--- src/rtl/id_emit.sv ---
// Identifier emitter: prints a letter, the decimal form of a 16-bit value
// (leading zeros suppressed) and a trailing space, one character per handshake.
module id_emit (
    input  logic        clk,
    input  logic        reset,
    input  logic        start,
    input  logic [7:0]  letter,
    input  logic [15:0] value,
    output logic [7:0]  char,
    output logic        char_valid,
    input  logic        char_ready,
    output logic        busy,
    output logic        done,
    output logic        err
);

    typedef enum logic [2:0] {
        S_IDLE   = 3'd0,
        S_CONV   = 3'd1,
        S_LETTER = 3'd2,
        S_DIGIT  = 3'd3,
        S_TERM   = 3'd4
    } state_t;

    localparam logic [4:0] CONV_STEPS = 5'd16;

    function automatic logic is_alpha(input logic [7:0] c);
        return ((c >= 8'h41) && (c <= 8'h5A)) || ((c >= 8'h61) && (c <= 8'h7A));
    endfunction

    function automatic logic [3:0] add3(input logic [3:0] d);
        return (d >= 4'd5) ? (d + 4'd3) : d;
    endfunction

    // One shift-and-add-3 step; a 16-bit input never overflows five digits.
    function automatic logic [19:0] dd_step(input logic [19:0] b, input logic in_bit);
        logic [19:0] a;
        a = {add3(b[19:16]), add3(b[15:12]), add3(b[11:8]), add3(b[7:4]), add3(b[3:0])};
        return {a[18:0], in_bit};
    endfunction

    function automatic logic [3:0] nibble(input logic [19:0] b, input logic [2:0] idx);
        logic [3:0] n;
        case (idx)
            3'd4:    n = b[19:16];
            3'd3:    n = b[15:12];
            3'd2:    n = b[11:8];
            3'd1:    n = b[7:4];
            default: n = b[3:0];
        endcase
        return n;
    endfunction

    function automatic logic [2:0] msd_idx(input logic [19:0] b);
        logic [2:0] i;
        if (b[19:16] != 4'd0) begin
            i = 3'd4;
        end else if (b[15:12] != 4'd0) begin
            i = 3'd3;
        end else if (b[11:8] != 4'd0) begin
            i = 3'd2;
        end else if (b[7:4] != 4'd0) begin
            i = 3'd1;
        end else begin
            i = 3'd0;
        end
        return i;
    endfunction

    state_t      r_state;
    logic [7:0]  r_letter;
    logic [15:0] r_bin;
    logic [19:0] r_bcd;
    logic [4:0]  r_cnt;
    logic [2:0]  r_dig;
    logic [7:0]  r_char;
    logic        r_char_valid;
    logic        r_busy;
    logic        r_done;
    logic        r_err;

    state_t      w_state_nxt;
    logic [2:0]  w_dig_nxt;
    logic        w_accept;
    logic        w_reject;
    logic        w_done_nxt;
    logic        w_xfer;
    logic [7:0]  w_char_nxt;
    logic        w_valid_nxt;

    assign w_xfer = r_char_valid & char_ready;

    // Next-state and digit-index selection.
    always_comb begin
        w_state_nxt = r_state;
        w_dig_nxt   = r_dig;
        w_accept    = 1'b0;
        w_reject    = 1'b0;
        w_done_nxt  = 1'b0;
        case (r_state)
            S_IDLE: begin
                if (start) begin
                    if (is_alpha(letter)) begin
                        w_accept    = 1'b1;
                        w_state_nxt = S_CONV;
                    end else begin
                        w_reject    = 1'b1;
                    end
                end else begin
                    w_state_nxt = S_IDLE;
                end
            end
            S_CONV: begin
                // Extra cycle after the last shift picks the leading digit.
                if (r_cnt == CONV_STEPS) begin
                    w_state_nxt = S_LETTER;
                    w_dig_nxt   = msd_idx(r_bcd);
                end else begin
                    w_state_nxt = S_CONV;
                end
            end
            S_LETTER: begin
                if (w_xfer) begin
                    w_state_nxt = S_DIGIT;
                end else begin
                    w_state_nxt = S_LETTER;
                end
            end
            S_DIGIT: begin
                if (w_xfer) begin
                    if (r_dig == 3'd0) begin
                        w_state_nxt = S_TERM;
                    end else begin
                        w_dig_nxt   = r_dig - 3'd1;
                    end
                end else begin
                    w_state_nxt = S_DIGIT;
                end
            end
            S_TERM: begin
                if (w_xfer) begin
                    w_state_nxt = S_IDLE;
                    w_done_nxt  = 1'b1;
                end else begin
                    w_state_nxt = S_TERM;
                end
            end
            default: begin
                w_state_nxt = S_IDLE;
            end
        endcase
    end

    // Character offered in the coming cycle, decoded from the next state.
    always_comb begin
        w_char_nxt  = 8'h00;
        w_valid_nxt = 1'b0;
        case (w_state_nxt)
            S_LETTER: begin
                w_char_nxt  = r_letter;
                w_valid_nxt = 1'b1;
            end
            S_DIGIT: begin
                w_char_nxt  = 8'h30 + {4'h0, nibble(r_bcd, w_dig_nxt)};
                w_valid_nxt = 1'b1;
            end
            S_TERM: begin
                w_char_nxt  = 8'h20;
                w_valid_nxt = 1'b1;
            end
            default: begin
                w_char_nxt  = 8'h00;
                w_valid_nxt = 1'b0;
            end
        endcase
    end

    // State, datapath and registered outputs.
    always_ff @(posedge clk) begin
        if (reset) begin
            r_state      <= S_IDLE;
            r_letter     <= 8'h00;
            r_bin        <= 16'h0000;
            r_bcd        <= 20'h00000;
            r_cnt        <= 5'd0;
            r_dig        <= 3'd0;
            r_char       <= 8'h00;
            r_char_valid <= 1'b0;
            r_busy       <= 1'b0;
            r_done       <= 1'b0;
            r_err        <= 1'b0;
        end else begin
            r_state      <= w_state_nxt;
            r_dig        <= w_dig_nxt;
            r_char       <= w_char_nxt;
            r_char_valid <= w_valid_nxt;
            r_busy       <= (w_state_nxt != S_IDLE);
            r_done       <= w_done_nxt;
            r_err        <= w_reject;
            if (w_accept) begin
                r_letter <= letter;
                r_bin    <= value;
                r_bcd    <= 20'h00000;
                r_cnt    <= 5'd0;
            end else if ((r_state == S_CONV) && (r_cnt != CONV_STEPS)) begin
                r_bcd    <= dd_step(r_bcd, r_bin[15]);
                r_bin    <= {r_bin[14:0], 1'b0};
                r_cnt    <= r_cnt + 5'd1;
            end else begin
                r_bcd    <= r_bcd;
            end
        end
    end

    assign char       = r_char;
    assign char_valid = r_char_valid;
    assign busy       = r_busy;
    assign done       = r_done;
    assign err        = r_err;

endmodule

--- config.mk ---
export PLATFORM = asap7
export DESIGN_NAME = id_emit
export DESIGN_NICKNAME = d
export VERILOG_FILES = /design/src/rtl/id_emit.sv
export SDC_FILE = /design/constraint.sdc
export NUM_CORES = 1
export LEC_CHECK = 0
export ABC_AREA = 0
export BUFFER_PORTS_ARGS = -buffer_cell BUFx2_ASAP7_75t_R
export CORE_MARGIN = 0.75
export CORE_UTILIZATION = 64
export CORNER = BC
export DETAILED_ROUTE_END_ITERATION = 16
export PLACE_DENSITY_LB_ADDON = 0.2
export SYNTH_ARGS = -nofsm -noshare
export SYNTH_HDL_FRONTEND = slang
export SYNTH_SLANG_ARGS = --single-unit
--- constraint.sdc ---
# times in ps, capacitances in fF
create_clock -name clk -period 500 [get_ports clk]
set_input_delay 75 -clock clk [delete_from_list [all_inputs] [get_ports clk]]
set_output_delay 75 -clock clk [all_outputs]
set_load 1 [all_outputs]
After elaboration in Yosys (flattened, before gate mapping)
Index checks and enable logic that the tools add are counted.

Register bits: 67. Latch bits: 0. RAM bits: 0. ROM bits: 0. Input bits: 28. Output and inout port bits: 12. Word-level logic and storage cells: 93. Memories: 0.

Add/sub/neg operators: 8. Multipliers: 0. Divide/modulo/power cells: 0. Order comparisons: 9. Eq/ne operators: 13. Shifts and indexed selects: 0. Multiplexer cells: 32. Bitwise logic cells: 4. Reduce and logical (&&, ||, !) cells: 16.

Operators with widths (count): $mux 16 (2); $mux 3 (10); $pmux 8 s3 (1); $ge 4x3->1 const B (5); $mux 4 (5); $eq 3x2->1 const B (6); $add 4x2->4 const B (4); $ge 8x7->1 const B (2); $le 8x7->1 const B (2); $pmux 4 s4 (1); $reduce_bool 4->1 (4); $pmux 3 s5 (1); $eq 3x3->1 const B (3); $mux 1 (8); $add 6x4->7 const A (1); $eq 3x1->1 const B (2); $logic_not 3->1 (2); $mux 2 (3); $pmux 3 s2 (1); $reduce_or 3->1 (2); $add 5x1->5 const B (1); $eq 5x5->1 const B (1); $ne 5x5->1 const B (1); $reduce_or 2->1 (2); other kinds (8) (12).

Depth between registers and ports, before layout
Gate-level depths: netlist (run 1).

Word-level depth: 12. Depth in mapped cells: 9. Mapped depth without buffers: 7.

Worst setup path before layout (run 1)
OpenSTA, ideal clock, no wires.

Path kind: input-to-reg. Start: in char_ready. End: reg r_char[2] (netlist: char[2]). Setup time: 9.1 ps. Arrival: 244.2 ps. Data required time: 490.9 ps. Path slack: 246.7 ps. Stages: 8. Buffers on the path: 1. Path through: INVx1 -> OR3x1 -> OA211x2 -> OR3x1 -> BUFx6f -> OA211x2 -> OR4x1 -> AO221x2.

Longest elaborated chain between the ends: 8. Elaborated cells between the ends (all ways): 18. Those cells by class: 1 x add/sub; 7 x eq/ne; 9 x mux; 1 x bitwise.

RTL lines: from (decl) (line 11) `input logic char_ready,`; $and 1x1->1 (*) (line 91) `assign w_xfer = r_char_valid & char_ready;`; $mux 3 (line 130) `if (w_xfer) begin`; $pmux 3 s2 (line 100) `case (r_state)`; $eq 3x1->1 (tied with other cells) (line 44) `case (idx)`; $pmux 4 s4 (line 44); $mux 4 (line 158) `case (w_state_nxt)`; $add 6x4->7 (line 164) `w_char_nxt = 8'h30 + {4'h0, nibble(r_bcd, w_dig_nxt)};`; $pmux 8 s3 (*) (line 158); to (signal assigned) (line 195) `r_char <= w_char_nxt;`; to (decl) (line 76) `logic [7:0] r_char;`.

Mark *: on every way between the ends. The rest lies on a longest branch, timed or not. The select of a mux whose other input is x is not followed. A chain may end at the register's enable or synchronous reset.

Final worst setup path (run 1)
Start: reg r_cnt[0]. End: reg r_char[2] (netlist: char[2]).

Longest elaborated chain between the ends: 8. Elaborated cells between the ends (all ways): 16. Those cells by class: 1 x add/sub; 8 x eq/ne; 7 x mux.

RTL lines: from (decl) (line 74) `logic [4:0] r_cnt;`; from (signal assigned) (line 208) `r_cnt <= r_cnt + 5'd1;`; $eq 5x5->1 (*) (line 115) `if (r_cnt == CONV_STEPS) begin`; $mux 3 (line 115); $pmux 3 s2 (line 100); $eq 3x1->1 (tied with other cells) (line 44); $pmux 4 s4 (line 44); $mux 4 (line 158); $add 6x4->7 (line 164); $pmux 8 s3 (*) (line 158).

Marks and branches as above.

==> summary.md, run 1 <==
| Metric | Value |
|---|---|
| Status | completed |
| Mapped Cells | 438 |
| Top cells by area, synth | DFFHQNx1, OA211x2, AND4x1 |
| Max VDD drop | 0.002447 V |
| Post-synth cell types | 36 |
| Later-pin clock latency in the skew report | 50 ps |
| Pin count of the biggest net entering global routing | 43 |
| # setup viols final | 0 |
| GP Congestion | 0.5602 |
| Nets | 488 |
| Worst Path Required | 540 ps |
| Initial drt markers | 111 |
| Crit end category | register |
| Hold Crit Start | reset |
| Antenna-violating nets left | 0 |
| Wire per inst | 1.847 um |
| Initial core utilization | 66.36% |
| Fmax | 3378 MHz |
| Root buffer cell | BUFx2 |
| Vias in the first global route | 3,711 |
| Die Span X | 10.71 um |
| Syn nets | 466 |
| Utilization after layout | 71.94% |
| Post-CTS Setup Bufs | 0 |
| CP delay by family, top | simple AND/OR/NAND/NOR gates |
| Total power draw | 0.0004304 W |
| Synth area leader | DFFHQNx1 |
| Top-count cell post-synth | DFFHQNx1 |
| Clk sinks | 67 |
| DPL Wire Length | 702.1 um |
| Vias | 3,984 |
| Clock Pin Slew Worst Setup and Hold Paths | 32 ps |
| Buf+Inv Stages, Crit Path | 1 |
| Fill cells | 432 |
| Synth Register Bits | 67 |
| Reg2Reg Setup Slack | 204 ps |
| Yosys top cell area share | 35.99% |
| CTS resizes | 0 |
| Global-route wire length before repair | 1625 um |
| N_diodes | 0 |
| FF-to-FF Start | r_cnt[0] |
| Post-route setup slack | 204.0 ps |
| Fin Clk Skew | 5.527 ps |
| Fin crit period | 296.0 ps |
| CTS max path bufs | 2 |
| Worst stage delay on the critical path | 84 ps |
| YS warnings | 1 |
| Period utilization | 59.21% |
| Worst slack, placed | 202.5 ps |
| CP max stage cell | AND3x1 |
| M4 WL | 82 um |
| Most Frequent Cell on Critical Path | AND3x1 |
| Critical path class | reg2reg |
| Crit path max fanout | 42 |
| Worst Hold Depth | 2 |
| WL M2 | 362 um |
| Rows | 33 |
| CP startpoint | r_cnt[0] |
| CP arrival | 336 ps |
| Final Cell Area | 58.84 sq um |
| Post-route DRC | 0 |
| Core Footprint | 81.79 sq um |
| Overflow left after global routing | 0 |
| CP startpoint kind | register |
| Commonest cells in the netlist | DFFHQNx1, INVx1, OA211x2, NAND2x1 |
| Num CTS Buffers | 9 |
| GRT Total Usage | 11.08% |
| Register area share after synthesis | 35.99% |
| RSZ-0062 raised after global routing | false |
| Worst slew pin tran | 223.8 ps |
| Maxcap violations | 0 |
| FFs w/ async S/R, synth | 0% |
| CP cell instances | AND3x1, NAND3x1, AND3x1, OR5x1, INVx1, AO221x2 |
| Area growth, synth to finish | 8.408% |
| I/O pins | 40 |
| Leak pwr | 38.07 nW |
| Hold Crit Class | in2reg |
| H-Tree Depth | 3 |
| Final wirelength | 981 um |
| Via/cell ratio | 7.503 |
| Endpoints failing hold | 0 |
| Post-Syn Area | 54.28 sq um |
| IO buf count | 39 |
| DP Area | 56.70 sq um |
| Synthesized area per cell | 0.1239 sq um |
| Share of cells above drive strength 1 | 34.84% |
| Setup TNS | 0 ps |
| CTS tree | done |
| Capturing point of the worst reg2reg path | char[2] |
| Die area | 114.7 sq um |
| Worst Reg-to-Reg Cells | 6 |
| Drt pass-1 iters | 4 |
| Top_reg_cell synth | DFFHQNx1 |
| Hold buffers post-CTS | 0 |
| M3 WL | 507 um |
| Slew Viols, Final | 0 |
| PwrDens | 7313 nW/um^2 |
| Relative slew margins | 30.06% |
| Die H | 10.71 um |
| WHS Endpoint | r_letter[6] |
area by class of cell:
class                      instances  area [sq um]  share of cell area (%)
clock buffer                      10         1.094                   1.858
clock inverter                     6         1.050                   1.784
inverter                          59         2.639                   4.485
multi-input combinational        283         29.67                   50.42
sequential                        67         19.54                   33.20
tap                               66         1.925                   3.271
timing repair buffer              40         2.931                   4.980
worst max-delay path by stage:
stage	depth (start not counted)	slack [ps]	endpoint
6_report	6	204	char[2]
5_1_grt	6	193	char[3]
4_1_cts	6	200	char[3]
3_5_place_dp	6	203	char[3]
3_3_place_gp	6	205	char[2]
2_1_floorplan	8	247	char[2]
state kept, by name, indices dropped and copies added (netlist names), 3 cells and up:
signal and count:
r_bcd 20, r_cnt 5, r_bin 16, char 8
r_state 3, r_letter 8, r_dig 3
through the flow:
stage	hold WS [ps]	std cells
floorplan	36.36	438
global placement	37.94	515
detailed placement	38.25	515
CTS	34.41	531
global route	32.07	531
finish	35.63	531
logic make-up (layout without fill, tap and decap cells):
kind of cell              after synthesis  after routing  share of synthesized area [%]
AOI/OAI and AO/OA                     115            115                          24.74
xor gates and xnor gates                3              3                         0.8864
buffers and inverters                  88            115                          9.347
DFF                                    67             67                          35.99
and+or+nand+nor                       165            165                          29.04
per-layer routing:
layer / part of all wire, % / GRT usage, % / up-vias
M2: 37 / 25.02 / 2114
M3: 52 / 22.58 / 236
M4: 8.4 / 2.417 / 36
M6: 0 / 0 / 0
M5: 3.0 / 3.832 / 2
M1: - / - / 1596
M7: 0 / 0 / -
power by group:
group	switching (W)	internal, W	leakage (nW)
registers	0.00000674	0.000212	11.0
clock network	0.0000914	0.0000619	1.36
logic	0.0000281	0.0000300	25.7
layout by cell type, fill, tap and decap left out, drive strengths merged, types with 6 or more instances in the layout:
cell type  Yosys  layout
DFFHQN        67      67
AO21          33      33
OA21           8       8
OR2            9       9
AND2          33      33
OR4            6       6
AOI21          9       9
OR3           11      11
AO221          8       8
AND3          15      15
BUF           29      50
OA211         36      36
NAND2         35      35
AOI211         6       6
INV           59      63
NOR2           7       7
AND4          38      38
Note: power is estimated with default switching activity, not from simulation.
==> run 2, diff against run 1 <==
--- a/config.mk
+++ b/config.mk
@@ -8,7 +8,7 @@
 export ABC_AREA = 0
 export BUFFER_PORTS_ARGS = -buffer_cell BUFx2_ASAP7_75t_R
 export CORE_MARGIN = 0.75
-export CORE_UTILIZATION = 64
+export CORE_UTILIZATION = 60
 export CORNER = BC
 export DETAILED_ROUTE_END_ITERATION = 16
 export PLACE_DENSITY_LB_ADDON = 0.2
==> constraint.sdc (replaced) <==
# times in ps, capacitances in fF
create_clock -name clk -period 290 [get_ports clk]
set_input_delay 43.5 -clock clk [delete_from_list [all_inputs] [get_ports clk]]
set_output_delay 43.5 -clock clk [all_outputs]
set_load 1 [all_outputs]
==> summary.md, run 2 (synthesis results as in run 1) <==
| Metric | Value |
|---|---|
| Critical path class | reg2reg |
| Hold Crit Class | in2reg |
| Share of cells above drive strength 1 | 36.21% (+1.4 points) |
| M3 WL | 483 um (-4.7%) |
| Status | completed |
| Period utilization | 88.61% (+29 points) |
| Slew Viols, Final | 0 (unchanged) |
| Most flops, register | r_bcd |
| Area of the multi-input gates | 29.67 sq um (unchanged) |
| Num CTS Buffers | 9 (unchanged) |
| Core Footprint | 89.81 sq um (+9.8%) |
| Global-route wire length before repair | 1613 um (-0.74%) |
| Buf+Inv Stages, Crit Path | 0 (-1) |
| Reg2Reg Setup Slack | 33 ps (-171 ps) |
| Final wirelength | 965 um (-1.6%) |
| Max FFs per register | 20 (unchanged) |
| Rows | 35 (+6.1%) |
| Clk sinks | 67 (unchanged) |
| Drt pass-1 iters | 4 (unchanged) |
| Root buffer cell | BUFx2 |
| CP arrival | 303 ps (-34 ps) |
| RSZ-0062 raised after global routing | false |
| Leading cell types in the layout, fill and taps excluded | DFFHQNx1, INVx1, BUFx2 |
| Total power draw | 0.0007781 W (+81%) |
| Pin count of the biggest net entering global routing | 37 (-14%) |
| Biggest regs | r_bcd: 20 flops, r_bin: 16 flops |
| Register area | 19.54 sq um (unchanged) |
| Capturing point of the worst reg2reg path | char[0] |
| Maxcap violations | 0 (unchanged) |
| Setup TNS | 0 ps (unchanged) |
| Area growth, synth to finish | 10.66% |
| WL M2 | 371 um (+2.5%) |
| Fin crit period | 257.0 ps (-39.08 ps) |
| Overflow left after global routing | 0 (unchanged) |
| Worst Hold Depth | 2 (unchanged) |
| Later-pin clock latency in the skew report | 48 ps (-2 ps) |
| Nets | 498 (+2.0%) |
| Worst Path Required | 336 ps (-204 ps) |
| Final Cell Area | 60.07 sq um (+2.1%) |
| Wire per inst | 1.771 um (-4.2%) |
| GP Congestion | 0.6023 (+7.5%) |
| Leak pwr | 39.80 nW (+4.5%) |
| CP cell instances | AND3x1, AND3x2, AND4x1, AOI221x1, AND4x2, OR4x1, AO221x1 |
| DPL Wire Length | 698 um (-0.58%) |
| CP delay by family, top | simple AND/OR/NAND/NOR gates |
| Crit end category | register |
| Max VDD drop | 0.005014 V (+100%) |
| Commonest non-fill, non-tap cell in the layout | DFFHQNx1 |
| Hold buffers post-CTS | 0 (unchanged) |
| Fin Clk Skew | 4.914 ps (-0.6129 ps) |
| WHS Endpoint | r_letter[6] |
| GRT Total Usage | 10.04% (-1.0 points) |
| Worst slew pin tran | 101.4 ps (-122.4 ps) |
| Vias in the first global route | 3,686 (-0.67%) |
| Worst stage delay on the critical path | 51 ps (-33 ps) |
| Crit path max fanout | 12 (-71%) |
| CTS tree | done |
| Antenna-violating nets left | 0 (unchanged) |
| Worst Reg-to-Reg Cells | 7 (+1) |
| Endpoints failing hold | 0 (unchanged) |
| DP Area | 57.81 sq um (+2.0%) |
| Post-CTS Setup Bufs | 0 (unchanged) |
| Die area | 121.2 sq um (+5.7%) |
| CTS max path bufs | 2 (unchanged) |
| Fill cells | 497 (+15%) |
| N_diodes | 0 (unchanged) |
| Vias | 4,027 (+1.1%) |
| M4 WL | 79 um (-3.7%) |
| IO buf count | 39 (unchanged) |
| Relative slew margins | 68.30% (+38 points) |
| PwrDens | 12,950 nW/um^2 (+77%) |
| CTS resizes | 0 (unchanged) |
| CP startpoint kind | register |
| Fmax | 3892 MHz (+15%) |
| Hold Crit Start | reset |
| Initial core utilization | 60.44% (-5.9 points) |
| Die Span X | 11.01 um (+2.8%) |
| Clock Pin Slew Worst Setup and Hold Paths | 29 ps (-3 ps) |
| H-Tree Depth | 3 (unchanged) |
| Post-route DRC | 0 (unchanged) |
| FF-to-FF Start | r_cnt[0] |
| Initial drt markers | 126 (+14%) |
| I/O pins | 40 (unchanged) |
| Via/cell ratio | 7.389 (-1.5%) |
| CP max stage cell | DFFHQNx1 |
| # setup viols final | 0 (unchanged) |
| Die H | 11.01 um (+2.8%) |
## run 2: cell types whose count changed in the layout (fill, tap and decap cells not counted), sizes merged
cell	change
BUF	+12
CKINVDC	-1
INV	-1
## run 2: report_power, final
part	total [W]	leakage [nW]	switching (W)	internal [W]
sequential	0.000376	11.0	0.0000101	0.000366
clock	0.000299	1.71	0.000146	0.000153
combinational	0.000103	27.1	0.0000499	0.0000530
## run 2: layout make-up
cell class              instances  area share [%]
repair buffers                 50           6.529
inverters                      59           4.393
clock inverters                 4           1.019
flip-flops and latches         67           32.52
multi-input cells             283           49.39
clock buffers                  12           2.743
well taps                      70           3.398
## run 2: worst reg2reg max path: stages (launching register included)
cell and delay [ps]:
DFFHQNx1 51, AND3x1 31, AND3x2 28, AND4x1 27, AOI221x1 40, AND4x2 33, OR4x1 26, AO221x1 21
## run 2: per-layer routing
metal	part of all wire (%)	global-route usage (%)
M7	0	0
M5	3.1	3.542
M2	38	22.82
M4	8.2	2.184
M3	50	20.28
M6	0	0
## run 2: worst max path at each step
| stage | from | end | depth (start not counted) |
|---|---|---|---|
| 6_report | r_cnt[0] | char[0] | 7 |
| 5_1_grt | r_cnt[0] | char[3] | 7 |
| 4_1_cts | r_cnt[0] | char[2] | 7 |
| 3_5_place_dp | char_ready | char[3] | 8 |
| 3_3_place_gp | char_ready | char[2] | 8 |
| 2_1_floorplan | r_bcd[18] | char[3] | 9 |
## run 2: stage by stage
step,std cells,hold slack [ps],util (%),setup WS (ps)
floorplan,438,36.36,-,54.41
global placement,529,37.69,64.37,36.97
detailed placement,529,38.09,64.37,32.28
CTS,545,5.036,66.88,35.77
global route,545,2.798,66.88,28.19
finish,545,6.585,66.88,33.04
==> run 3, diff against run 2 <==
--- a/config.mk
+++ b/config.mk
@@ -8,8 +8,9 @@
 export ABC_AREA = 0
 export BUFFER_PORTS_ARGS = -buffer_cell BUFx2_ASAP7_75t_R
 export CORE_MARGIN = 0.75
-export CORE_UTILIZATION = 60
+export CORE_UTILIZATION = 45
 export CORNER = BC
+export CTS_CLUSTER_SIZE = 14
 export DETAILED_ROUTE_END_ITERATION = 16
 export PLACE_DENSITY_LB_ADDON = 0.2
 export SYNTH_ARGS = -nofsm -noshare
==> summary.md, run 3 (synthesis results as in run 1) <==
| Metric | Value |
|---|---|
| Die Span X | 12.48 um (+13%) |
| Area growth, synth to finish | 9.885% |
| Rows | 40 (+14%) |
| Maxcap violations | 0 (unchanged) |
| Via/cell ratio | 7.260 (-1.7%) |
| GRT Total Usage | 8.366% (-1.7 points) |
| Final wirelength | 1024 um (+6.1%) |
| Crit path max fanout | 12 (unchanged) |
| Antenna-violating nets left | 0 (unchanged) |
| # setup viols final | 0 (unchanged) |
| CP delay by family, top | simple AND/OR/NAND/NOR gates |
| Net Sw Frac | 27.06% (+0.55 points) |
| Drt pass-1 iters | 4 (unchanged) |
| Buf+Inv Stages, Crit Path | 0 (unchanged) |
| CP arrival | 302 ps (about the same) |
| Max FFs per register | 20 (unchanged) |
| Clk network pwr share | 34.7% (-3.8 points) |
| Hold buffers post-CTS | 0 (unchanged) |
| CP max stage cell | DFFHQNx1 |
| Worst Hold Depth | 2 (unchanged) |
| Later-pin clock latency in the skew report | 48 ps (about the same) |
| Num CTS Buffers | 9 (unchanged) |
| Global-route wire length before repair | 1672 um (+3.7%) |
| Fin Clk Skew | 4.108 ps (-0.8054 ps) |
| Critical path class | reg2reg |
| Nets | 497 (-0.20%) |
| IO buf count | 39 (unchanged) |
| Hold Crit Class | in2reg |
| Logic pwr share | 14.0% (+0.8 points) |
| Core Footprint | 118.4 sq um (+32%) |
| Share of cells above drive strength 1 | 36.08% (-0.13 points) |
| Most Frequent Cell on Critical Path | AND4x1 |
| Int Pwr | 0.0005354 W (-6.4%) |
| Overflow left after global routing | 0 (unchanged) |
| Endpoints failing hold | 0 (unchanged) |
| Post-route DRC | 0 (unchanged) |
| Wire per inst | 1.848 um (+4.4%) |
| CP startpoint | r_bcd[19] |
| Most flops, register | r_bcd |
| Status | completed |
| WHS Endpoint | r_letter[6] |
| Vias | 4,022 (-0.12%) |
| Worst slew pin tran | 106.4 ps (+4.995 ps) |
| Net Sw Power | 0.0001987 W (-3.7%) |
| CTS resizes | 0 (unchanged) |
| Setup TNS | 0 ps (unchanged) |
| Fin crit period | 256.2 ps (-0.7447 ps) |
| Pin count of the biggest net entering global routing | 37 (unchanged) |
| Slew Viols, Final | 0 (unchanged) |
| Leak pwr | 39.20 nW (-1.5%) |
| Reg2Reg Setup Slack | 34 ps (about the same) |
| Final hold slack | 7.812 ps (+1.227 ps) |
| Crit end category | register |
| Worst Reg-to-Reg Cells | 7 (unchanged) |
| CTS max path bufs | 2 (unchanged) |
| Fmax | 3903 MHz (+0.29%) |
| Hold Crit Start | reset |
| Biggest regs | r_bcd: 20 flops, r_bin: 16 flops |
| Total power draw | 0.0007341 W (-5.6%) |
| Period utilization | 88.35% (-0.26 points) |
| I/O pins | 40 (unchanged) |
| Relative slew margins | 66.74% (-1.6 points) |
| Sequential power share | 51.3% (+3.0 points) |
| Worst Path Required | 336 ps (about the same) |
| Initial core utilization | 45.85% (-15 points) |
| FF-to-FF Start | r_bcd[19] |
| CP cell instances | AND4x1, AND4x1, AND4x1, AOI221x1, AND4x2, OR4x1, AO221x2 |
| WL M2 | 407 um (+9.7%) |
| PwrDens | 12,310 nW/um^2 (-5.0%) |
| Max VDD drop | 0.005654 V (+13%) |
| Capturing point of the worst reg2reg path | char[3] |
| Utilization after layout | 50.38% (-17 points) |
| RSZ-0062 raised after global routing | false |
| CTS tree | done |
| H-Tree Depth | 3 (unchanged) |
| CP startpoint kind | register |
| Clk sinks | 67 (unchanged) |
| Post-CTS Setup Bufs | 0 (unchanged) |
| Die H | 12.48 um (+13%) |
| GP Congestion | 0.5775 (-4.1%) |
| Leading cell types in the layout, fill and taps excluded | DFFHQNx1, INVx1, BUFx2 |
| Root buffer cell | BUFx4 |
| Worst stage delay on the critical path | 52 ps (about the same) |
| Vias in the first global route | 3,797 (+3.0%) |
| Die area | 155.8 sq um (+29%) |
| DPL Wire Length | 721.7 um (+3.4%) |
| Commonest non-fill, non-tap cell in the layout | DFFHQNx1 |
| M3 WL | 517 um (+7.0%) |
| Initial drt markers | 71 (-44%) |
| M4 WL | 72 um (-8.9%) |
| Clock Pin Slew Worst Setup and Hold Paths | 18 ps (-11 ps) |
| N_diodes | 0 (unchanged) |
==> run 3: cell count changes in the layout (fill, tap and decap cells not counted), sizes merged <==
cell	delta
BUF	-2
INV	+2
CKINVDC	-1
==> run 3: how the worst max path moves through the flow <==
| stage | end | slack [ps] | depth (start not counted) |
|---|---|---|---|
| 2_1_floorplan | char[3] | 54 | 9 |
| 3_3_place_gp | char[2] | 36 | 8 |
| 3_5_place_dp | char[2] | 34 | 8 |
| 4_1_cts | char[2] | 37 | 7 |
| 5_1_grt | char[0] | 28 | 7 |
| 6_report | char[3] | 34 | 7 |
==> run 3: metrics by stage <==
step	instance area, sq um	instances	worst slack (ps)
global route	59.65	554	27.92
floorplan	54.28	438	54.41
finish	59.65	554	33.79
CTS	59.65	554	36.76
detailed placement	57.96	538	33.95
global placement	57.96	538	36.24
==> run 3: per-layer routing <==
layer,global-route usage (%),vias to the layer above,share of wire (%)
M1,-,1614,-
M2,18.06,2154,40
M3,17.41,216,50
M4,2.594,38,7.0
M5,2.629,0,2.6
M6,0,0,0
M7,0,-,0
==> run 3: area by class of cell <==
class                   count  area (sq um)
repair buffers             49         3.776
fillers                   637         58.74
flip-flops and latches     67         19.54
well taps                  80         2.333
multi-input cells         283         29.67
clock buffers              11         1.268
clock inverters             5        0.4228
inverters                  59         2.639
==> run 3: power by group through the flow <==
stage | Combinational (W) | Sequential (W) | Clock [W]
after global routing | 0.000108 | 0.000377 | 0.000269
after CTS | 0.000103 | 0.000377 | 0.000259
final | 0.000103 | 0.000377 | 0.000255
after floorplan | 0.0000855 | 0.000389 | 0
after detailed placement | 0.000102 | 0.000390 | 0
after global placement | 0.000102 | 0.000390 | 0
==> run 3: worst register-to-register path: cells and delay by family, from the launching register on <==
kind,cells,stage delay (ps)
flops,1,52
compound gates,2,65
simple gates,5,137
